File: src/rtl/dmem_arbiter_pkg.sv
`default_nettype none
// +----------------------------------------------------------------------+
// | dmem_arbiter_pkg: shared types/constants for the data-memory arbiter  |
// | Revision 1.0                                                          |
// +----------------------------------------------------------------------+
package dmem_arbiter_pkg;

  localparam int DEF_ADDR_W = 12;
  localparam int DEF_DATA_W = 16;

  localparam int REQ_CPU = 0;
  localparam int REQ_DMA = 1;

  typedef enum logic [1:0] {
    IDLE = 2'd0,
    OWN0 = 2'd1,
    OWN1 = 2'd2
  } arb_state_t;

endpackage
`default_nettype wire

File: src/rtl/dmem_arbiter_rr_grant2.sv
`default_nettype none
// +----------------------------------------------------------------------+
// | rr_grant2: combinational two-way round-robin picker, one-hot grant    |
// | Revision 1.0                                                          |
// +----------------------------------------------------------------------+
module rr_grant2
  import dmem_arbiter_pkg::*;
(
  input  logic       req0,
  input  logic       req1,
  input  logic       last,
  output logic [1:0] gnt
);

  always_comb begin
    gnt = 2'b00;
    if (req0 && req1) begin
      // On a tie the requester that was not served last wins.
      gnt[REQ_CPU] = last;
      gnt[REQ_DMA] = ~last;
    end else begin
      gnt[REQ_CPU] = req0;
      gnt[REQ_DMA] = req1;
    end
  end

endmodule
`default_nettype wire

File: src/rtl/dmem_arbiter.sv
`default_nettype none
// +----------------------------------------------------------------------+
// | dmem_arbiter: round-robin + bounded-lock arbiter for the 4Kx16 dmem   |
// | Revision 1.0                                                          |
// +----------------------------------------------------------------------+
module dmem_arbiter
  import dmem_arbiter_pkg::*;
#(
  parameter int ADDR_W    = DEF_ADDR_W,
  parameter int DATA_W    = DEF_DATA_W,
  parameter int MAX_BURST = 4
) (
  input  logic              clk,
  input  logic              rst,
  input  logic              req0,
  input  logic              req1,
  input  logic              we0,
  input  logic              we1,
  input  logic              lock0,
  input  logic              lock1,
  input  logic [ADDR_W-1:0] addr0,
  input  logic [ADDR_W-1:0] addr1,
  input  logic [DATA_W-1:0] wdata0,
  input  logic [DATA_W-1:0] wdata1,
  output logic              gnt0,
  output logic              gnt1,
  output logic              rvalid0,
  output logic              rvalid1,
  output logic [DATA_W-1:0] rdata0,
  output logic [DATA_W-1:0] rdata1,
  output logic              mem_rd,
  output logic              mem_wr,
  output logic [ADDR_W-1:0] mem_addr,
  output logic [DATA_W-1:0] mem_wd,
  input  logic [DATA_W-1:0] mem_rdata
);

  localparam logic [3:0] MAX_BEATS = MAX_BURST[3:0];

  arb_state_t state, state_nx;
  logic       last, last_nx;
  logic [3:0] beat_cnt, beat_nx;
  logic [1:0] rr_gnt;
  logic [1:0] gnt;

  function automatic logic [3:0] sat_inc(input logic [3:0] cnt);
    return (cnt >= MAX_BEATS) ? MAX_BEATS : cnt + 4'd1;
  endfunction

  rr_grant2 u_rr (
    .req0 (req0),
    .req1 (req1),
    .last (last),
    .gnt  (rr_gnt)
  );

  // An owner keeps the memory until its burst budget is spent and the
  // other side is waiting; a released lock falls back to round-robin.
  always_comb begin
    gnt = rr_gnt;
    case (state)
      OWN0: begin
        if (req0) begin
          if (beat_cnt < MAX_BEATS) gnt = 2'b01;
          else if (req1)            gnt = 2'b10;
          else                      gnt = 2'b01;
        end
      end
      OWN1: begin
        if (req1) begin
          if (beat_cnt < MAX_BEATS) gnt = 2'b10;
          else if (req0)            gnt = 2'b01;
          else                      gnt = 2'b10;
        end
      end
      default: ;
    endcase
    if (rst) gnt = 2'b00;
  end

  assign gnt0 = gnt[REQ_CPU];
  assign gnt1 = gnt[REQ_DMA];

  always_comb begin
    state_nx = IDLE;
    last_nx  = last;
    beat_nx  = 4'd0;
    if (gnt[REQ_CPU]) begin
      last_nx = 1'b0;
      if (lock0) begin
        state_nx = OWN0;
        beat_nx  = (state == OWN0) ? sat_inc(beat_cnt) : 4'd1;
      end
    end else if (gnt[REQ_DMA]) begin
      last_nx = 1'b1;
      if (lock1) begin
        state_nx = OWN1;
        beat_nx  = (state == OWN1) ? sat_inc(beat_cnt) : 4'd1;
      end
    end
  end

  always_ff @(posedge clk) begin
    if (rst) begin
      state    <= IDLE;
      last     <= 1'b1;
      beat_cnt <= 4'd0;
    end else begin
      state    <= state_nx;
      last     <= last_nx;
      beat_cnt <= beat_nx;
    end
  end

  always_comb begin
    mem_rd   = 1'b0;
    mem_wr   = 1'b0;
    mem_addr = '0;
    mem_wd   = '0;
    if (gnt[REQ_CPU]) begin
      mem_rd   = ~we0;
      mem_wr   = we0;
      mem_addr = addr0;
      mem_wd   = wdata0;
    end else if (gnt[REQ_DMA]) begin
      mem_rd   = ~we1;
      mem_wr   = we1;
      mem_addr = addr1;
      mem_wd   = wdata1;
    end
  end

  always_ff @(posedge clk) begin
    if (rst) begin
      rvalid0 <= 1'b0;
      rvalid1 <= 1'b0;
      rdata0  <= '0;
      rdata1  <= '0;
    end else begin
      rvalid0 <= gnt[REQ_CPU] & ~we0;
      rvalid1 <= gnt[REQ_DMA] & ~we1;
      if (gnt[REQ_CPU] && !we0) rdata0 <= mem_rdata;
      if (gnt[REQ_DMA] && !we1) rdata1 <= mem_rdata;
    end
  end

endmodule
`default_nettype wire

File: config.mk
export PLATFORM = asap7
export DESIGN_NAME = dmem_arbiter
export DESIGN_NICKNAME = d
export VERILOG_FILES = /design/src/rtl/dmem_arbiter_pkg.sv /design/src/rtl/dmem_arbiter_rr_grant2.sv /design/src/rtl/dmem_arbiter.sv
export SDC_FILE = /design/constraint.sdc
export NUM_CORES = 1
export LEC_CHECK = 0
export ABC_AREA = 1
export BUFFER_PORTS_ARGS = -buffer_cell BUFx2_ASAP7_75t_R
export CORE_ASPECT_RATIO = 1.1
export CORE_MARGIN = 1
export CORE_UTILIZATION = 53
export CORNER = TC
export DETAILED_ROUTE_END_ITERATION = 6
export GPL_TIMING_DRIVEN = 1
export PLACE_DENSITY_LB_ADDON = 0.12
export SYNTH_ARGS = -nofsm -noshare
export SYNTH_HDL_FRONTEND = slang
export SYNTH_HIERARCHICAL = 1
export SYNTH_MINIMUM_KEEP_SIZE = 0
export SYNTH_SLANG_ARGS = --single-unit
export TNS_END_PERCENT = 5
File: constraint.sdc
# times in ps, capacitances in fF
create_clock -name clk -period 860 [get_ports clk]
set_input_delay 43 -clock clk [delete_from_list [all_inputs] [get_ports clk]]
set_output_delay 43 -clock clk [all_outputs]
set_load 1 [all_outputs]
File: asap7_excerpts/config.mk
# From asap7/config.mk (excerpt)
# A value set with ?= is a default, which the design's own settings replace.
export DONT_USE_CELLS          = *x1p*_ASAP7* *xp*_ASAP7*
export DONT_USE_CELLS          += SDF* ICG*
export MIN_ROUTING_LAYER       ?= M2
export MIN_CLK_ROUTING_LAYER   ?= M4
export MAX_ROUTING_LAYER       ?= M7
File: asap7_excerpts/tech.lef
# From asap7/lef/asap7_tech_1x_201209.lef (excerpt)
LAYER M1
  TYPE ROUTING ;
  DIRECTION VERTICAL ;
  PITCH 0.036 ;
  WIDTH 0.018 ;
END M1
LAYER M2
  TYPE ROUTING ;
  DIRECTION HORIZONTAL ;
  WIDTH 0.018 ;
  PITCH 0.045 0.036 ;
END M2
LAYER M3
  TYPE ROUTING ;
  DIRECTION VERTICAL ;
  PITCH 0.036 ;
  WIDTH 0.018 ;
END M3
LAYER M4
  TYPE ROUTING ;
  DIRECTION HORIZONTAL ;
  PITCH 0.048 ;
  WIDTH 0.024 ;
END M4
LAYER M5
  TYPE ROUTING ;
  DIRECTION VERTICAL ;
  PITCH 0.048 ;
  WIDTH 0.024 ;
END M5
LAYER M6
  TYPE ROUTING ;
  DIRECTION HORIZONTAL ;
  PITCH 0.064 ;
  WIDTH 0.032 ;
END M6
LAYER M7
  TYPE ROUTING ;
  DIRECTION VERTICAL ;
  PITCH 0.064 ;
  WIDTH 0.032 ;
  TYPE ROUTING ;
  DIRECTION VERTICAL ;
END M7
# From asap7/lef/asap7sc7p5t_28_R_1x_220121a.lef (excerpt)
SITE asap7sc7p5t
  CLASS CORE ;
  SIZE 0.054 BY 0.270 ;
END asap7sc7p5t
File: asap7_excerpts/setRC.tcl
# From asap7/setRC.tcl (excerpt)
# Resistance in kohm and capacitance in fF, per um of wire. Final timing uses extracted values instead.
set_layer_rc -layer M2 -resistance 4.62311E-02 -capacitance 1.84542E-01
set_layer_rc -layer M3 -resistance 3.63251E-02 -capacitance 1.53955E-01
set_layer_rc -layer M4 -resistance 2.03083E-02 -capacitance 1.89434E-01
set_layer_rc -layer M5 -resistance 1.93005E-02 -capacitance 1.71593E-01
set_layer_rc -layer M6 -resistance 1.18619E-02 -capacitance 1.76146E-01
set_layer_rc -layer M7 -resistance 1.25311E-02 -capacitance 1.47030E-01
set_wire_rc -signal -resistance 3.23151E-02 -capacitance 1.73323E-01
set_wire_rc -clock -resistance 5.13971E-02 -capacitance 1.44549E-01
File: asap7_excerpts/cells.lib
/* Excerpt of the cell library that the flow read, with its values unchanged. It holds, for a
   selection of cell families, the type with the most total area after synthesis of the first run.
   It also covers part of the worst setup path after layout of the first run. Delay tables are given
   for some arcs of that path, cut to the rows and columns near its slews and loads. Of an arc's
   conditions, only those that set its delay on the path are kept. Further tables are examples, with
   their first few index points only. All files have the units and conditions of the first.
   Everything else is left out. */
/* asap7/lib/NLDM/asap7sc7p5t_AO_RVT_TT_nldm_211120.lib.gz */
library (asap7sc7p5t_AO_RVT_TT_nldm_211120) {
  delay_model : table_lookup;
  capacitive_load_unit (1,ff);
  leakage_power_unit : "1pW";
  time_unit : "1ps";
  voltage_unit : "1V";
  nom_temperature : 25;
  nom_voltage : 0.7;
  operating_conditions (PVT_0P7V_25C) {
    process : 1;
    temperature : 25;
    voltage : 0.7;
  }
  lu_table_template (delay_template_7x7_x1) {
    variable_1 : input_net_transition;
    variable_2 : total_output_net_capacitance;
  }
  cell (AOI21x1_ASAP7_75t_R) {
    area : 0.11664;
    pin (Y) {
      direction : output;
      function : "(!A1 * !B) + (!A2 * !B)";
      max_capacitance : 23.04;
      timing () {
        related_pin : "A2";
        timing_sense : negative_unate;
        timing_type : combinational;
        cell_fall (delay_template_7x7_x1) {
          index_1 ("5, 10, 20, 40");
          index_2 ("0.36, 0.72");
          values ( \
            "6.73673, 7.811", \
            "7.90629, 9.02455", \
            "9.68339, 10.9649", \
            "12.2613, 13.8808" \
          );
        }
      }
    }
    pin (A1) {
      direction : input;
      capacitance : 1.11252;
    }
    pin (A2) {
      direction : input;
      capacitance : 0.963289;
    }
    pin (B) {
      direction : input;
      capacitance : 1.13437;
    }
  }
}
/* asap7/lib/NLDM/asap7sc7p5t_INVBUF_RVT_TT_nldm_220122.lib.gz */
library (asap7sc7p5t_INVBUF_RVT_TT_nldm_211120) {
  lu_table_template (delay_template_7x7_x1) {
    variable_1 : input_net_transition;
    variable_2 : total_output_net_capacitance;
  }
  cell (BUFx2_ASAP7_75t_R) {
    area : 0.0729;
    pin (Y) {
      direction : output;
      function : "A";
      max_capacitance : 92.16;
      timing () {
        related_pin : "A";
        timing_sense : positive_unate;
        timing_type : combinational;
        cell_fall (delay_template_7x7_x1) {
          index_1 ("10, 20, 40");
          index_2 ("1.44, 2.88, 5.76");
          values ( \
            "20.1543, 23.2247, 28.4881", \
            "23.8343, 26.8191, 32.0155", \
            "30.2713, 33.4216, 38.7057" \
          );
        }
      }
    }
    pin (A) {
      direction : input;
      capacitance : 0.534279;
    }
  }
  cell (INVx1_ASAP7_75t_R) {
    area : 0.04374;
    leakage_power () {
      value : 51.1588;
    }
    pin (Y) {
      direction : output;
      function : "!A";
      max_capacitance : 46.08;
      timing () {
        related_pin : "A";
        timing_sense : negative_unate;
        timing_type : combinational;
        cell_fall (delay_template_7x7_x1) {
          index_1 ("40, 80, 160");
          index_2 ("2.88, 5.76");
          values ( \
            "24.5832, 35.049", \
            "33.1966, 47.1425", \
            "44.3655, 63.7283" \
          );
        }
      }
    }
    pin (A) {
      direction : input;
      capacitance : 0.619928;
    }
  }
}
/* asap7/lib/NLDM/asap7sc7p5t_OA_RVT_TT_nldm_211120.lib.gz */
library (asap7sc7p5t_OA_RVT_TT_nldm_211120) {
  lu_table_template (delay_template_7x7_x1) {
    variable_1 : input_net_transition;
    variable_2 : total_output_net_capacitance;
  }
  power_lut_template (power_template_7x7_x1) {
    variable_1 : input_transition_time;
    variable_2 : total_output_net_capacitance;
  }
  cell (OAI21x1_ASAP7_75t_R) {
    area : 0.11664;
    leakage_power () {
      value : 140.085;
    }
    pin (Y) {
      direction : output;
      function : "(!A1 * !A2) + (!B)";
      max_capacitance : 46.08;
      timing () {
        related_pin : "B";
        timing_sense : negative_unate;
        timing_type : combinational;
        when : "(!A1 * A2)";
        cell_fall (delay_template_7x7_x1) {
          index_1 ("20, 40, 80, 160");
          index_2 ("0.72, 1.44");
          values ( \
            "12.418, 15.0063", \
            "15.9785, 19.4435", \
            "20.6534, 25.3402", \
            "26.772, 32.9743" \
          );
        }
      }
      internal_power () {
        related_pin : "B";
        when : "(!A1 * A2)";
        rise_power (power_template_7x7_x1) {
          index_1 ("5, 10, 20");
          index_2 ("0.72, 1.44, 2.88");
          values ( \
            "0.340016, 0.343668, 0.349536", \
            "0.330112, 0.336726, 0.33913", \
            "0.325808, 0.327741, 0.335366" \
          );
        }
      }
    }
    pin (A1) {
      direction : input;
      capacitance : 1.1124;
    }
    pin (A2) {
      direction : input;
      capacitance : 0.952497;
    }
    pin (B) {
      direction : input;
      capacitance : 1.25069;
    }
  }
}
/* asap7/lib/NLDM/asap7sc7p5t_SEQ_RVT_TT_nldm_220123.lib */
library (asap7sc7p5t_SEQ_RVT_TT_nldm_220123) {
  lu_table_template (delay_template_7x7) {
    variable_1 : input_net_transition;
    variable_2 : total_output_net_capacitance;
  }
  power_lut_template (passive_power_template_7x1) {
    variable_1 : input_transition_time;
  }
  cell (DFFHQNx1_ASAP7_75t_R) {
    area : 0.2916;
    leakage_power () {
      value : 229.737;
    }
    pin (QN) {
      direction : output;
      function : "IQN";
      max_capacitance : 46.08;
      timing () {
        related_pin : "CLK";
        timing_sense : non_unate;
        timing_type : rising_edge;
        cell_rise (delay_template_7x7) {
          index_1 ("10, 20, 40");
          index_2 ("5.76, 11.52");
          values ( \
            "74.7336, 98.3684", \
            "77.9935, 101.628", \
            "83.3979, 107.046" \
          );
        }
      }
    }
    pin (CLK) {
      direction : input;
      capacitance : 0.474736;
      internal_power () {
        when : "(!D * !QN)";
        fall_power (passive_power_template_7x1) {
          index_1 ("5, 10, 20");
          values ( \
            "0.573837, 0.570405, 0.564506" \
          );
        }
      }
    }
    pin (D) {
      direction : input;
      capacitance : 0.558822;
    }
    ff (IQN,IQNN) {
      clocked_on : "CLK";
      next_state : "!D";
    }
  }
}
/* asap7/lib/NLDM/asap7sc7p5t_SIMPLE_RVT_TT_nldm_211120.lib.gz */
library (asap7sc7p5t_SIMPLE_RVT_TT_nldm_211120) {
  lu_table_template (delay_template_7x7_x1) {
    variable_1 : input_net_transition;
    variable_2 : total_output_net_capacitance;
  }
  cell (NAND2x1_ASAP7_75t_R) {
    area : 0.08748;
    leakage_power () {
      value : 91.2355;
    }
    pin (Y) {
      direction : output;
      function : "(!A) + (!B)";
      max_capacitance : 46.08;
      timing () {
        related_pin : "A";
        timing_sense : negative_unate;
        timing_type : combinational;
        cell_rise (delay_template_7x7_x1) {
          index_1 ("20, 40");
          index_2 ("0.72, 1.44, 2.88");
          values ( \
            "15.7507, 18.7545, 24.5881", \
            "21.3315, 25.3203, 32.1452" \
          );
        }
      }
    }
    pin (A) {
      direction : input;
      capacitance : 0.990183;
    }
    pin (B) {
      direction : input;
      capacitance : 0.990331;
    }
  }
  cell (NOR2x1_ASAP7_75t_R) {
    area : 0.08748;
    leakage_power () {
      value : 82.0628;
    }
    pin (Y) {
      direction : output;
      function : "(!A * !B)";
      max_capacitance : 46.08;
    }
    pin (A) {
      direction : input;
      capacitance : 1.00136;
    }
    pin (B) {
      direction : input;
      capacitance : 1.01718;
    }
  }
}
# Cells and area after synthesis of the first run, for the excerpt's cell types
synth_cells_by_type:
  columns: ["cell_type", "n", "area_um2"]
  rows:
  - ["DFFHQNx1", 40, 11.664]
  - ["OAI21x1", 88, 10.264]
  - ["NAND2x1", 60, 5.249]
  - ["INVx1", 91, 3.980]
  - ["NOR2x1", 38, 3.324]
  - ["BUFx2", 18, 1.312]
  - ["AOI21x1", 7, 0.816]
  - ["other types (13)", 47, 6.109]
  - ["total", 389, 42.719]

# Cell delays on the worst setup path of the routed design of the first run
# With extracted wires. A load is pins plus wire; the timer also models wire resistance, so a delay can differ from the table's value at that load.
layout_launch:
  kind: "register to output"
  launch_clk_at_ps: 53.8
layout_path_arcs:
  columns: ["cell_type", "pins", "edge_in_out", "input_wire_delay_ps", "input_slew_ps", "fanout", "load_fF", "arc_delay_ps"]
  rows:
  - ["DFFHQNx1", "CLK->QN", "rise->rise", 0.0, 38.2, 4, 5.82, 83.0]
  - ["INVx1", "A->Y", "rise->fall", 0.5, 62.9, 4, 4.55, 36.6]
  - ["NAND3x1", "A->Y", "fall->rise", 0.4, 46.2, 2, 2.20, 29.3]
  - ["NAND2x1", "B->Y", "rise->fall", 0.1, 40.5, 2, 1.93, 19.0]
  - ["NAND2x1", "A->Y", "fall->rise", 0.3, 23.1, 1, 1.08, 18.2]
  - ["AOI21x1", "A2->Y", "rise->fall", 0.1, 18.9, 1, 0.70, 10.7]
  - ["BUFx3", "A->Y", "fall->fall", 0.1, 37.6, 56, 66.54, 84.5]
  - ["NAND2x1", "B->Y", "fall->rise", 21.3, 186.4, 2, 1.94, 50.1]
  - ["OAI21x1", "B->Y", "rise->fall", 0.1, 56.5, 1, 0.58, 17.1]
  - ["BUFx2", "A->Y", "fall->fall", 0.0, 32.9, 1, 1.60, 28.2]
layout_path_end:
  t_arrival_ps: 453.6
  t_required_ps: 817.0
  slack_ps: 363.4

==> flow_summary.json, run 1 <==
{
  "wl_m3_microns": 430,
  "cap_violations": 0,
  "synth_most_common_cell": "INVx1",
  "worst-r2r-setup-slack_ps": 485,
  "htree_levels": 2,
  "synth_area_leaders": "DFFHQNx1 27%, OAI21x1 24%, NAND2x1 12%",
  "finClkSkew_ps": 3.74,
  "report.final.slew_viol_count": 0,
  "worstMarginPinSlew_ps": 235,
  "vdd_drop_max_uv": 968,
  "placed_cell_area_sq_um": 53.3,
  "drc": 0,
  "required_ps": 817,
  "hp-class": "input pin to flip-flop",
  "tns_ps": 0,
  "ys_top_cells_by_count": "91 x INVx1, 88 x OAI21x1, 60 x NAND2x1",
  "fin_crit_sh_pct": 57.7,
  "timing.fmax_mhz": 2010,
  "ys.flop_type": "DFFHQNx1",
  "critPathArrivalTime_ps": 454,
  "hold_depth": 3,
  "vias_per_cell": 5.68,
  "coreArea_sq_um": 78.3,
  "startpoint": "state[1]$_SDFF_PP0_",
  "cts-buffers-inserted": 5,
  "final_area_sq_um": 55.1,
  "wl_m4_microns": 104,
  "critPathMaxFanout": 56,
  "netlist_instances": 389,
  "dieArea_sq_um": 121,
  "grt_pass1_vias": 3353,
  "maxSlewHeadroom_pct": 26.7,
  "routedWlPerCell_microns": 1.55,
  "reg2reg_from": "state[1]$_SDFF_PP0_",
  "synth_area_sq_um": 42.7,
  "drive_above_1_share_pct": 34.3,
  "ys_warn_count": 33,
  "num_vias": 3398,
  "cts_resized": 0,
  "initial_core_util_pct": 54.5,
  "drt_iter0_markers": 50,
  "grt_max_degree": 57,
  "ys_types": 20,
  "cts_buffer_depth": 2,
  "end_kind": "output port",
  "synth-seq-area-share_pct": 27.3,
  "drtAntennaViolNets": 0,
  "grt_overflow_total": 0,
  "gp_congestion": 0.538,
  "synthesis.nets": 469,
  "power.total_mw": 0.154,
  "die_h_microns": 11.4,
  "grt_use_total_pct": 9.59,
  "fin_nets": 609,
  "cts_setup_buffers": 0,
  "first_pass_iters": 4,
  "critPathKind": "flip-flop to output port",
  "min_from": "mem_rdata[0]",
  "syn_avg_cell_area_sq_um": 0.110,
  "outcome": "finished clean",
  "wl_microns": 927,
  "clock-sinks": 40,
  "timing.hold.worst_endpoint": "rdata1[0]$_SDFFE_PP0P_",
  "wl_m2_microns": 326,
  "synth_top_cell_by_area": "DFFHQNx1",
  "leakage_nw": 48.1,
  "timing.rr.end": "rvalid0$_SDFF_PP0_",
  "antenna_cells": 0,
  "root_buffer": "BUFx2",
  "p_per_area_nw_per_um2": 2800,
  "ctsHoldBuffers": 0,
  "setup_viol": 0,
  "yosysTopAreaCellShare_pct": 27.3,
  "portBuffers": 145,
  "async_flop_share_pct": 0,
  "die_w_microns": 10.6,
  "cts_tree": "built",
  "synth-seq-cells": 40,
  "row_count": 34,
  "post-route-min-period_ps": 497,
  "grt_pass1_wl_microns": 1520,
  "hpwl_microns": 758,
  "reg2regPathDepth": 8,
  "clk_pin_slew_ps": 40,
  "hold_violations": 0,
  "critPathLaunchType": "flip-flop",
  "rsz0062_at_grt": "false",
  "final_core_util_pct": 70.3,
  "syn_to_final_growth_pct": 28.9,
  "clkLatencyLatePin_ps": 54,
  "io_pins": 146
}
## per-layer routing
layer  vias to the layer above  part of all wire, %  track usage [%]
M1                        1449                    -                -
M5                           0                  7.1             4.00
M4                          82                   11             3.53
M7                           -                    0                0
M2                        1683                   35             20.2
M3                         184                   46             19.0
M6                           0                    0                0
## logic make-up (layout without fill, tap and decap cells)
logic type	Yosys count	after routing	synth area share [%]
AOI/OAI and AO/OA	97	97	26.4
buffers and inverters	121	262	15.3
and+or+nand+nor	131	131	31.0
DFF	40	40	27.3
## stage by stage
step | setup slack, ps | cells | hold slack, ps
2_1_floorplan | 533 | 389 | 46.3
3_3_place_gp | 423 | 580 | 68.8
3_5_place_dp | 418 | 580 | 69.3
4_1_cts | 365 | 588 | 0.393
5_1_grt | 345 | 598 | 0.173
6_report | 363 | 598 | 2.63
## final cells by class
class / instances / area, sq um
multi-input combinational: 228 / 24.5
fill: 469 / 23.3
sequential: 40 / 11.7
timing repair buffer: 156 / 11.4
inverter: 98 / 4.45
tap: 68 / 1.98
clock buffer: 7 / 1.01
clock inverter: 1 / 0.0729
## report_power, final
part	internal [mW]	total (mW)	switching (mW)	leakage, nW
Sequential	0.0601	0.0629	0.00280	8.90
Combinational	0.0201	0.0490	0.0288	37.7
Clock	0.0228	0.0426	0.0198	1.44
Total	0.103	0.154	0.0514	48.1
## critical path, stage by stage (launching register included)
cell and delay (ps):
DFFHQNx1 83, INVx1 37, NAND3x1 29, NAND2x1 19, NAND2x1 18, AOI21x1 11
BUFx3 84, NAND2x1 50, OAI21x1 17, BUFx2 28
## flip-flops by register name, indices dropped and copies added (netlist names)
signal and flops:
rdata0 16, rvalid1 1, state 2, rvalid0 1
beat_cnt 3, last 1, rdata1 16
## worst max-delay path by stage
| stage | end | slack (ps) | cells after the start |
|---|---|---|---|
| after floorplan | mem_addr[10] | 533 | 10 |
| after global placement | mem_wd[6] | 423 | 6 |
| after detailed placement | mem_addr[5] | 418 | 6 |
| after CTS | mem_rd | 365 | 9 |
| after global routing | mem_wd[8] | 345 | 9 |
| final | mem_rd | 363 | 9 |
## cells in the final DEF, fill, tap and decap left out
cell type and count:
AND4x1 3, BUFx3 1, NOR2x2 2, NAND3x1 18
INVx2 5, BUFx2 160, INVx1 91, NOR2x1 38
BUFx10 1, AOI21x1 7, AND3x1 3, OAI21x1 88
OA21x2 2, INVx5 1, AND2x2 2, INVx3 2
NAND2x1 60, DFFHQNx1 40, NAND2x2 5, BUFx24 1
No activity file was read; power rests on OpenSTA's default activity.
==> run 2, diff against run 1 <==
CORE_UTILIZATION = 50   (was 53)
clock period = 470 ps   (was 860 ps; I/O delays follow)
==> run 2 against run 1 <==
Sequential share of layout area down 0.57 points; core utilization shrank 1.9 points; via count increased by 2.9%; combinational power up 91%; design area increased by 2.8%; routed wire length up 6.6%; die area increased by 4.9%; non-clock buffer count increased by 20; register-to-register slack worse by 360 ps; critical path type unchanged; count of clock-buffer cells in the layout up 1; clock skew up 0.87 ps.
==> flow_summary.json, run 2 (synthesis gave the netlist of run 1 again) <==
{
  "fin_cells": 620,
  "timing.fmax_mhz": 2290,
  "critPathArrivalTime_ps": 413,
  "placed_cell_area_sq_um": 53.9,
  "critPathLaunchType": "flip-flop",
  "setup_viol": 0,
  "hpwl_microns": 793,
  "end_kind": "output port",
  "drt_iter0_markers": 56,
  "worstMarginPinSlew_ps": 184,
  "critPathKind": "flip-flop to output port",
  "hold_slack_ps": 1.32,
  "report.final.slew_viol_count": 0,
  "first_pass_iters": 4,
  "highest_layer": "M5",
  "wl_m3_microns": 450,
  "root_buffer": "BUFx2",
  "reg_top3": "rdata0: 16 flops, rdata1: 16 flops, beat_cnt: 3 flops",
  "clkLatencyLatePin_ps": 53,
  "wl_m2_microns": 310,
  "rsz0062_at_grt": "false",
  "dieArea_sq_um": 126,
  "grt_overflow_total": 0,
  "post-route-min-period_ps": 436,
  "htree_levels": 2,
  "drtAntennaViolNets": 0,
  "wl_m4_microns": 127,
  "cts_buffer_depth": 2,
  "die_h_microns": 11.7,
  "critPathMaxFanout": 29,
  "cts_resized": 0,
  "grt_max_degree": 30,
  "row_count": 35,
  "outcome": "finished clean",
  "cap_violations": 0,
  "fin_nets": 629,
  "die_w_microns": 10.8,
  "clk_pin_slew_ps": 39,
  "drc": 0,
  "gp_congestion": 0.524,
  "fin_crit_sh_pct": 92.9,
  "maxSlewHeadroom_pct": 42.5,
  "wl_microns": 988,
  "required_ps": 447,
  "routedWlPerCell_microns": 1.59,
  "drive_above_1_share_pct": 36.7,
  "initial_core_util_pct": 51.7,
  "mostFrequentLayoutCells": "175 x BUFx2, 91 x INVx1, 88 x OAI21x1",
  "vias_per_cell": 5.64,
  "portBuffers": 145,
  "vdd_drop_max_uv": 1630,
  "syn_to_final_growth_pct": 32.5,
  "num_vias": 3498,
  "grt_use_total_pct": 9.72,
  "setup_slack_ps": 33.6,
  "leakage_nw": 49.6,
  "p_per_area_nw_per_um2": 4850,
  "tns_ps": 0,
  "final_area_sq_um": 56.6,
  "finClkSkew_ps": 4.60,
  "placed_cells": 587,
  "dp_slack_ps": 107,
  "grt_pass1_wl_microns": 1580,
  "cts-buffers-inserted": 5,
  "final_common_cell": "BUFx2",
  "hp-class": "input pin to flip-flop",
  "antenna_cells": 0,
  "hold_violations": 0,
  "cts_tree": "built",
  "clock-sinks": 40,
  "final_core_util_pct": 68.4,
  "grt_pass1_vias": 3540,
  "fill_cells": 482,
  "coreArea_sq_um": 82.7,
  "power.total_mw": 0.275,
  "io_pins": 146
}
-- run 2: cell type report --
cell class              instances  area, sq um  share of cell area, %
clock buffers                   8        0.889                   1.57
inverters                      98         4.45                   7.86
multi-input cells             228         24.5                   43.3
flip-flops and latches         40         11.7                   20.6
well taps                      70         2.04                   3.61
repair buffers                176         13.0                   23.0
-- run 2: metal layers --
metal	global-route usage, %	vias to the layer above
M1	-	1489
M2	19.3	1711
M3	19.6	210
M4	3.69	88
M5	5.00	0
M6	0	0
M7	0	-
-- run 2: path summary, 6_finish.rpt --
check                               start                 endpoint  slack, ps  depth (start not counted)
setup / recovery      state[0]$_SDFF_PP0_                mem_wd[2]         34                          9
hold / removal               mem_rdata[1]   rdata1[1]$_SDFFE_PP0P_          1                          4
setup reg to reg      state[1]$_SDFF_PP0_  rdata0[14]$_SDFFE_PP0P_        125                          8
hold reg to reg   rdata0[11]$_SDFFE_PP0P_  rdata0[11]$_SDFFE_PP0P_         67                          3
-- run 2: critical path: stages (launching register included) --
cell and delay [ps]:
DFFHQNx1 90, INVx5 20, NAND2x2 24, INVx3 16, NOR2x2 12, AOI21x1 13
AOI21x1 46, NAND2x2 70, OAI21x1 27, BUFx2 25
-- run 2: what timing repair did --
item / CTS / global route
setup buffers: 0 / 0
endpoints found under the hold margin: 34 / 6
hold buffers: 19 / 6
-- run 2: report_power, final --
part	switching, mW	total, mW	internal, mW
Sequential	0.00515	0.115	0.110
Clock	0.0336	0.0661	0.0325
Combinational	0.0541	0.0934	0.0392
==> run 3, diff against run 2 <==
--- a/config.mk
+++ b/config.mk
@@ -8,3 +8,4 @@
 export ABC_AREA = 1
-export BUFFER_PORTS_ARGS = -buffer_cell BUFx2_ASAP7_75t_R
+export BUFFER_PORTS_ARGS = -buffer_cell BUFx4_ASAP7_75t_R
+export CAP_MARGIN = 30
 export CORE_ASPECT_RATIO = 1.1
--- a/constraint.sdc
+++ b/constraint.sdc
@@ -4,2 +4,2 @@
 set_output_delay 23.5 -clock clk [all_outputs]
-set_load 1 [all_outputs]
+set_load 2 [all_outputs]
==> run 3 against run 2 <==
Design area is 6.5% higher; non-clock buffer count fell by 9; critical path type unchanged; highest routed layer unchanged; die area stayed put; sequential cell count unchanged.
==> flow_summary.json, run 3 (synthesis gave the netlist of run 1 again) <==
{
  "gp_congestion": 0.537,
  "die_w_microns": 10.8,
  "grt_max_degree": 57,
  "vdd_drop_max_uv": 1910,
  "tns_ps": 0,
  "grt_pass1_wl_microns": 1610,
  "clock-sinks": 40,
  "wl_microns": 998,
  "drc": 0,
  "critPathMaxFanout": 29,
  "hpwl_microns": 801,
  "fin_nets": 620,
  "cts_buffer_depth": 2,
  "hold_violations": 0,
  "critPathLaunchType": "flip-flop",
  "antenna_cells": 0,
  "htree_levels": 2,
  "die_h_microns": 11.7,
  "critPathKind": "flip-flop to output port",
  "coreArea_sq_um": 82.7,
  "setup_viol": 0,
  "dieArea_sq_um": 126,
  "reg_top3": "rdata0: 16 flops, rdata1: 16 flops, beat_cnt: 3 flops",
  "num_vias": 3509,
  "maxSlewHeadroom_pct": 42.2,
  "grt_use_total_pct": 9.94,
  "report.final.slew_viol_count": 0,
  "cap_violations": 0,
  "drt_iter0_markers": 57,
  "initial_core_util_pct": 51.7,
  "timing.fmax_mhz": 2240,
  "mostFrequentLayoutCells": "145 x BUFx4, 91 x INVx1, 88 x OAI21x1",
  "cts-buffers-inserted": 5,
  "routedWlPerCell_microns": 1.63,
  "end_kind": "output port",
  "cts_tree": "built",
  "clk_pin_slew_ps": 41,
  "finClkSkew_ps": 4.49,
  "io_pins": 146,
  "rsz0062_at_grt": "false",
  "power.total_mw": 0.304,
  "grt_overflow_total": 0,
  "worstMarginPinSlew_ps": 185,
  "critPathArrivalTime_ps": 423,
  "leakage_nw": 58.4,
  "final_common_cell": "BUFx4",
  "fin_crit_sh_pct": 95.0,
  "clkLatencyLatePin_ps": 54,
  "post-route-min-period_ps": 446,
  "p_per_area_nw_per_um2": 5050,
  "required_ps": 447,
  "root_buffer": "BUFx2",
  "drtAntennaViolNets": 0,
  "first_pass_iters": 3,
  "vias_per_cell": 5.74,
  "grt_pass1_vias": 3523,
  "drive_above_1_share_pct": 35.9,
  "portBuffers": 145,
  "outcome": "finished clean",
  "syn_to_final_growth_pct": 41.1,
  "hp-class": "input pin to flip-flop",
  "row_count": 35
}
run 3: what timing repair did:
item,4_1_cts,5_1_grt
setup buffers,0,0
endpoints found under the setup margin,0,1
resized for setup,0,1
endpoints found under the hold margin,34,0
hold buffers,18,0
run 3: layout make-up:
type | instances | area [sq um]
clock buffers | 7 | 1.01
clock inverters | 1 | 0.0729
fillers | 486 | 22.4
inverters | 98 | 4.45
multi-input cells | 228 | 24.5
flip-flops and latches | 40 | 11.7
well taps | 70 | 2.04
repair buffers | 167 | 16.5
run 3: worst paths after layout:
| path | endpoint | slack [ps] | from | cells after the start |
|---|---|---|---|---|
| min | rdata1[12]$_SDFFE_PP0P_ | 5 | mem_rdata[12] | 4 |
| max | mem_wd[6] | 24 | state[0]$_SDFF_PP0_ | 9 |
| min reg2reg | rdata0[15]$_SDFFE_PP0P_ | 68 | rdata0[15]$_SDFFE_PP0P_ | 3 |
| max reg2reg | rdata1[15]$_SDFFE_PP0P_ | 126 | state[0]$_SDFF_PP0_ | 9 |
run 3: worst max-delay path, stage by stage (launching register included):
cell and delay (ps):
DFFHQNx1 88, INVx5 22, NAND2x2 20, INVx3 15
NOR2x2 12, AOI21x1 17, AOI21x1 35, NAND2x2 88
OAI21x1 23, BUFx4 34
run 3: routing by layer:
metal	vias up	GRT usage [%]	routed length (microns)
M1	1471	-	-
M2	1737	20.8	329
M3	214	19.8	457
M4	87	3.79	121
M5	0	4.24	89
M6	0	0	0
M7	-	0	0
run 3: power breakdown:
group	total (mW)	internal (mW)	leakage (nW)	switching [mW]
Combinational	0.112	0.0529	48.0	0.0588
Clock	0.0773	0.0417	1.44	0.0356
Sequential	0.115	0.110	8.95	0.00514
run 3: stage by stage:
step                setup WS, ps  utilization, %  cell area (sq um)  std cells  hold slack [ps]
floorplan                    158               -               42.7        389             26.8
global placement             101            70.0               57.9        585             55.1
detailed placement          95.2            70.0               57.9        585             55.3
CTS                         26.6            72.9               60.3        611             3.10
global route                4.06            72.9               60.3        611            0.935
finish                      23.6            72.9               60.3        611             5.19
